**src/rtl/param_arbiter.sv**
```systemverilog
// param_arbiter
//   Request arbiter with a two-state (IDLE/HOLD) grant FSM. Selection is
//   fixed priority (lowest index wins) or round-robin starting after the last
//   granted requester. An optional hold limit forces the owner to release
//   after MAX_HOLD consecutive grant cycles. All outputs are registered.
//
// Parameters
//   N        : number of requesters (2..16)
//   RR_MODE  : 0 = fixed priority, 1 = round-robin
//   MAX_HOLD : max consecutive grant cycles, 0 = unlimited (0..255)
//
// Ports
//   clk       : clock, rising edge
//   rst_n     : asynchronous active-low reset
//   req       : level requests, bit i = requester i
//   gnt       : one-hot grant or all-zero
//   gnt_valid : high iff gnt is non-zero
//   gnt_idx   : index of the granted requester, 0 when nothing is granted
//   timeout   : one-cycle pulse following a forced release
module param_arbiter #(
  parameter int N        = 4,
  parameter int RR_MODE  = 1,
  parameter int MAX_HOLD = 0,
  localparam int IDX_W   = (N > 1) ? $clog2(N) : 1
) (
  input  logic             clk,
  input  logic             rst_n,
  input  logic [N-1:0]     req,
  output logic [N-1:0]     gnt,
  output logic             gnt_valid,
  output logic [IDX_W-1:0] gnt_idx,
  output logic             timeout
);

  localparam logic [7:0] MAX_HOLD_C = 8'(MAX_HOLD);

  typedef enum logic {
    IDLE = 1'b0,
    HOLD = 1'b1
  } state_t;

  state_t           state_reg,   state_next;
  logic [N-1:0]     gnt_reg,     gnt_next;
  logic             valid_reg,   valid_next;
  logic [IDX_W-1:0] idx_reg,     idx_next;
  logic             timeout_reg, timeout_next;
  logic [7:0]       hold_reg,    hold_next;
  logic [IDX_W-1:0] ptr_reg,     ptr_next;

  logic [IDX_W-1:0] win_idx;
  logic             win_found;
  int               cand;

  // Winner selection. Round-robin scans ptr+1, ptr+2, ... wrapping at N-1,
  // so the last owner is considered last.
  always_comb begin
    win_idx   = '0;
    win_found = 1'b0;
    cand      = 0;
    if (RR_MODE == 0) begin
      for (int i = 0; i < N; i++) begin
        if (!win_found && req[IDX_W'(i)]) begin
          win_found = 1'b1;
          win_idx   = IDX_W'(i);
        end
      end
    end else begin
      for (int k = 1; k <= N; k++) begin
        cand = int'(ptr_reg) + k;
        if (cand >= N) cand = cand - N;
        if (!win_found && req[IDX_W'(cand)]) begin
          win_found = 1'b1;
          win_idx   = IDX_W'(cand);
        end
      end
    end
  end

  // Next-state and next-output logic.
  always_comb begin
    state_next   = state_reg;
    gnt_next     = gnt_reg;
    valid_next   = valid_reg;
    idx_next     = idx_reg;
    timeout_next = 1'b0;
    hold_next    = hold_reg;
    ptr_next     = ptr_reg;

    case (state_reg)
      IDLE: begin
        if (win_found) begin
          state_next        = HOLD;
          gnt_next          = '0;
          gnt_next[win_idx] = 1'b1;
          valid_next        = 1'b1;
          idx_next          = win_idx;
          hold_next         = 8'd1;
          ptr_next          = win_idx;
        end
      end
      HOLD: begin
        // A dropped request takes precedence over the hold limit, so a
        // release on the limit edge is reported as a normal release.
        if (!req[idx_reg] ||
            ((MAX_HOLD != 0) && (hold_reg == MAX_HOLD_C))) begin
          state_next   = IDLE;
          gnt_next     = '0;
          valid_next   = 1'b0;
          idx_next     = '0;
          hold_next    = 8'd0;
          timeout_next = req[idx_reg];
        end else if (hold_reg != 8'hff) begin
          hold_next = hold_reg + 8'd1;
        end
      end
      default: begin
        state_next = IDLE;
      end
    endcase
  end

  always_ff @(posedge clk or negedge rst_n) begin
    if (!rst_n) begin
      state_reg   <= IDLE;
      gnt_reg     <= '0;
      valid_reg   <= 1'b0;
      idx_reg     <= '0;
      timeout_reg <= 1'b0;
      hold_reg    <= 8'd0;
      ptr_reg     <= IDX_W'(N - 1);
    end else begin
      state_reg   <= state_next;
      gnt_reg     <= gnt_next;
      valid_reg   <= valid_next;
      idx_reg     <= idx_next;
      timeout_reg <= timeout_next;
      hold_reg    <= hold_next;
      ptr_reg     <= ptr_next;
    end
  end

  assign gnt       = gnt_reg;
  assign gnt_valid = valid_reg;
  assign gnt_idx   = idx_reg;
  assign timeout   = timeout_reg;

endmodule

```
**config.mk**
```make
export PLATFORM = ihp-sg13g2
export DESIGN_NAME = param_arbiter
export DESIGN_NICKNAME = d
export VERILOG_FILES = /design/src/rtl/param_arbiter.sv
export SDC_FILE = /design/constraint.sdc
export NUM_CORES = 1
export LEC_CHECK = 0
export BUFFER_PORTS_ARGS = -buffer_cell sg13g2_buf_4
export CAP_MARGIN = 0
export CORE_AREA = 20 20 83 86
export DETAILED_ROUTE_END_ITERATION = 8
export DIE_AREA = 0 0 103 106
export MAX_ROUTING_LAYER = Metal4
export PLACE_DENSITY_LB_ADDON = 0.08
export SYNTH_ARGS = -nofsm -noshare
export SYNTH_HDL_FRONTEND = slang
export SYNTH_SLANG_ARGS = --single-unit
```
**constraint.sdc**
```tcl
create_clock -name clk -period 0.9 [get_ports clk]
set_input_delay 0.18 -clock clk [delete_from_list [all_inputs] [get_ports clk]]
set_output_delay 0.18 -clock clk [all_outputs]
set_load 0.005 [all_outputs]
```
==> metrics.yaml, run 1 <==
status: "completed"
core_area_um2: 3770
rr_worst_depth: 4
wl_metal2_mm: 1.01
r2r-start: "gnt_idx[1]$_DFFE_PN0P_"
antenna_cells: 0
drive_gt1_share_pct: 29.5
slew_viol_final: 0
area_growth_syn_to_layout_pct: 24.6
grt_setup_unrepaired: "true"
startpoint: "gnt_idx[1]$_DFFE_PN0P_"
grt_pass1_wl_mm: 2.96
drt_pre_antenna_iters: 4
cts_sinks: 10
fin_crit_sh_pct: 93.4
drtIter0Drc: 13
path_class: "reg -> reg"
die_x_um: 103
via_per_inst: 6.00
synth_top_cell_area_share_pct: 50.7
pin_count: 14
cts_tree: "built"
antenna_found_initial: 0
post-place-ws_ps: -1.91
wl_metal4_um: 10
cp.arrival_ps: 880
antenna_left: 0
ys_top_cells_by_area: "dfrbpq_1 (51%), o21ai_1 (11%), nand3_1 (8.4%), mux4_1 (3.9%), nand2_1 (3.0%)"
dieHeight_um: 106
fp-row-count: 16
fin_crit_ps: 841
h-tree-depth: 1
wl_metal3_um: 833
taps: 0
synth_area_per_cell_um2: 17.0
ir_drop_mv: 6.90
clock-skew-final_ps: 1.57
clkTransAtPathRegs_ps: 60
wl_per_cell_um: 23.7
initial_utilization_pct: 25.6
cap_violations: 0
gp_congestion: 0.574
cts_buffers: 3
synth_nets: 63
worst_pin_slew_ps: 153
hold_viol: 0
root_buffer: "buf_2"
synth_warnings: 1
largest_reg_flops: 4
synth-seq-cells: 10
drc_errors: 0
grt_max_degree: 9
ys_dominant_reg_cell: "dfrbpq_1"
fin_nets: 86
seq_area_frac_synth_pct: 50.7
overflow: 0
crit_end: "gnt[2]$_DFFE_PN0P_"
post-cts-setup-buffers: 0
grt_pass1_vias: 495
slew_headroom_pct: 93.9
dieArea_um2: 10900
cp-end-kind: "register"
path_max_fanout: 6
critPathLaunchType: "register"
power_density_nw_per_um2: 1450
synth_cells: 57
portBuffers: 12
setup_tns_ps: 0
holdBufCountCts: 0
layout_common_cells: "o21ai_1 (12), buf_4 (12), nand3_1 (9), dfrbpq_1 (8), buf_2 (6)"
r2r_end: "gnt[2]$_DFFE_PN0P_"
dp_hpwl_mm: 1.53
grt_use_total_pct: 3.53
p_leak_nw: 166
required_ps: 940
fin_ws_ps: 59.0
clock_latency_ps: 160
max_freq_mhz: 1190
hp-class: "in -> async"
r2r_slack_ps: 60
setup_viol: 0
netlist_area_um2: 967
synth_top_area_cell: "dfrbpq_1"
synth_cell_type_count: 20
clockBufferDepth: 2
vias: 468
wl_mm: 1.85
drv_fanout: 0
## cells in the mapped netlist, types with 2 or more instances
| master | n |
|---|---|
| nor2_1 | 3 |
| inv_1 | 2 |
| nand3_1 | 9 |
| and2_1 | 3 |
| dfrbpq_1 | 10 |
| nand2_1 | 4 |
| nor2b_1 | 2 |
| o21ai_1 | 12 |
## critical path: stages (launching register included)
cell	delay, ps
dfrbpq_2	210
mux4_1	240
nand2b_2	160
nand3_1	70
o21ai_1	50
## per-stage QoR
stage               util, %  hold slack (ps)  instances  total power (W)  area, um2
finish                 31.9              199         78          0.00174       1200
floorplan                 -              274         57          0.00132        967
CTS                    31.8              192         78          0.00176       1200
global placement       31.1              290         75          0.00162       1170
detailed placement     31.1              286         75          0.00160       1170
global route           31.9              183         78          0.00185       1200
## power breakdown
group | internal [W] | total [W] | switching [W]
sequential | 0.000873 | 0.000955 | 0.0000821
clock | 0.0000663 | 0.000156 | 0.0000892
combinational | 0.000344 | 0.000631 | 0.000287
total | 0.00128 | 0.00174 | 0.000458
## cell families after synthesis
logic type,share of synthesized area [%]
mux,3.94
buf+inv,4.32
other cells,0.750
simple gates,27.8
compound gates,12.6
flops,50.7
## how the worst min path moves through the flow
stage | from | to | slack [ps] | cells after the start
floorplan | gnt[2]$_DFFE_PN0P_ | gnt[2]$_DFFE_PN0P_ | 270 | 2
global placement | gnt[0]$_DFFE_PN0P_ | gnt[0]$_DFFE_PN0P_ | 290 | 2
detailed placement | gnt[2]$_DFFE_PN0P_ | gnt[2]$_DFFE_PN0P_ | 290 | 2
CTS | rst_n | ptr_reg[0]$_DFFE_PN1P_ | 190 | 1
global route | rst_n | ptr_reg[0]$_DFFE_PN1P_ | 180 | 1
finish | rst_n | ptr_reg[0]$_DFFE_PN1P_ | 200 | 1
## layout make-up
type / instances / area (um2)
Multi-Input combinational cell: 42 / 428
Fill cell: 255 / 2570
Tie cell: 1 / 7.26
Inverter: 2 / 10.9
Sequential cell: 10 / 494
Timing Repair Buffer: 20 / 238
Clock buffer: 3 / 27.2
## layer usage
layer   global-route usage (%)  up-vias  share of wire [%]
Metal1                       -      252                  -
Metal2                    6.30      212                 54
Metal3                    4.08        4                 45
Metal4                       0        0               0.54
Metal5                       -        -                  0
## timing repair
action,4_1_cts,5_1_grt
endpoints found under the hold margin,0,0
endpoints found under the setup margin,0,6
resized for setup,0,2
(Power assumes the default switching activity.)
==> run 2, diff against run 1 <==
==> constraint.sdc (replaced) <==
create_clock -name clk -period 1 [get_ports clk]
set_input_delay 0.2 -clock clk [delete_from_list [all_inputs] [get_ports clk]]
set_output_delay 0.2 -clock clk [all_outputs]
set_load 0.005 [all_outputs]
==> run 2 against run 1 <==
Cell area down 1.7%. Critical endpoint is now gnt[0]$_DFFE_PN0P_. Via count down 4.7%. Routed wire length up 0.22%. Clock-buffer cell count unchanged. Global-route usage up 0.11 points. Power down 10%. Largest power group unchanged.
==> metrics.yaml, run 2 (synthesized netlist as in run 1, its figures left out) <==
root_buffer: "buf_2"
dieArea_um2: 10900
whs_ps: 215
core_area_um2: 3770
grt_setup_unrepaired: "false"
grt_pass1_wl_mm: 3.03
taps: 0
fp-row-count: 16
wl_metal3_um: 809
worst_pin_slew_ps: 154
overflow: 0
dp_hpwl_mm: 1.51
final_util_pct: 31.4
status: "completed"
drt_pre_antenna_iters: 4
wl_metal4_um: 31
wl_mm: 1.86
wl_metal2_mm: 1.02
vias: 446
grt_use_total_pct: 3.64
cp-end-kind: "register"
antenna_left: 0
critPathLaunchType: "register"
slew_headroom_pct: 93.8
drv_fanout: 0
clkTransAtPathRegs_ps: 60
via_per_inst: 6.03
largest_reg_flops: 4
drc_errors: 0
fin_crit_sh_pct: 90.0
final_area_um2: 1180
die_x_um: 103
antenna_cells: 0
cts_tree: "built"
pin_count: 14
fin_ws_ps: 99.8
ff_latch_area_um2: 490
placed_cell_area_um2: 1160
post-place-ws_ps: 50.9
hold_viol: 0
layout_common_cells: "o21ai_1 (12), buf_4 (12), dfrbpq_1 (10), nand3_1 (9)"
power_density_nw_per_um2: 1320
cp.arrival_ps: 940
multi_input_area_um2: 428
area_growth_syn_to_layout_pct: 22.5
grt_max_degree: 9
fin_crit_ps: 900
hp-class: "in -> async"
cts_buffers: 3
fill_cells: 259
ir_drop_mv: 4.33
clock_latency_ps: 160
p_leak_nw: 167
holdBufCountCts: 0
cts_resized: 0
cap_violations: 0
post-cts-setup-buffers: 0
wl_per_cell_um: 25.1
top_layer_used: "Metal4"
portBuffers: 12
max_freq_mhz: 1110
path_max_fanout: 6
clockBufferDepth: 2
h-tree-depth: 1
antenna_found_initial: 0
path_class: "reg -> reg"
drive_gt1_share_pct: 27.0
cts_sinks: 10
slew_viol_final: 0
clock-skew-final_ps: 2.95
required_ps: 1040
grt_pass1_vias: 492
setup_viol: 0
drtIter0Drc: 25
dieHeight_um: 106
initial_utilization_pct: 25.6
fin_nets: 82
setup_tns_ps: 0
gp_congestion: 0.581
## run 2: final cells by class
class	instances	share of cell area [%]
tie	1	0.613
clock buffer	3	2.30
multi-input combinational	42	36.1
inverter	2	0.919
sequential	10	41.3
timing repair buffer	16	18.7
## run 2: stage by stage
step           total power [W]  std cells
2_1_floorplan          0.00119         57
3_3_place_gp           0.00146         71
3_5_place_dp           0.00144         71
4_1_cts                0.00159         74
5_1_grt                0.00166         74
6_report               0.00156         74
## run 2: worst paths after layout
kind | startpoint | endpoint | slack (ps) | cells past startpoint
hold / removal | rst_n | ptr_reg[0]$_DFFE_PN1P_ | 210 | 1
setup reg to reg | gnt_idx[1]$_DFFE_PN0P_ | gnt[0]$_DFFE_PN0P_ | 100 | 4
hold reg to reg | gnt[3]$_DFFE_PN0P_ | gnt[3]$_DFFE_PN0P_ | 300 | 2
min in group clk | gnt[3]$_DFFE_PN0P_ | gnt[3]$_DFFE_PN0P_ | 300 | 2
max in group asynchronous | rst_n | gnt_idx[0]$_DFFE_PN0P_ | 590 | 2
setup / recovery | gnt_idx[1]$_DFFE_PN0P_ | gnt[0]$_DFFE_PN0P_ | 100 | 4
## run 2: report_power, final
group / internal [W] / switching, W
logic: 0.000315 / 0.000246
clock network: 0.0000598 / 0.0000819
registers: 0.000778 / 0.0000824
total: 0.00115 / 0.000410
## run 2: worst max-delay path, stage by stage (launching register included)
cell and delay (ps):
dfrbpq_1 230, mux4_1 260, nand2b_2 160, nand3_1 70, o21ai_1 60
## run 2: layer usage
| metal | global-route usage [%] | up-vias |
|---|---|---|
| Metal5 | - | - |
| Metal4 | 0 | 0 |
| Metal3 | 4.18 | 4 |
| Metal2 | 6.53 | 200 |
| Metal1 | - | 242 |
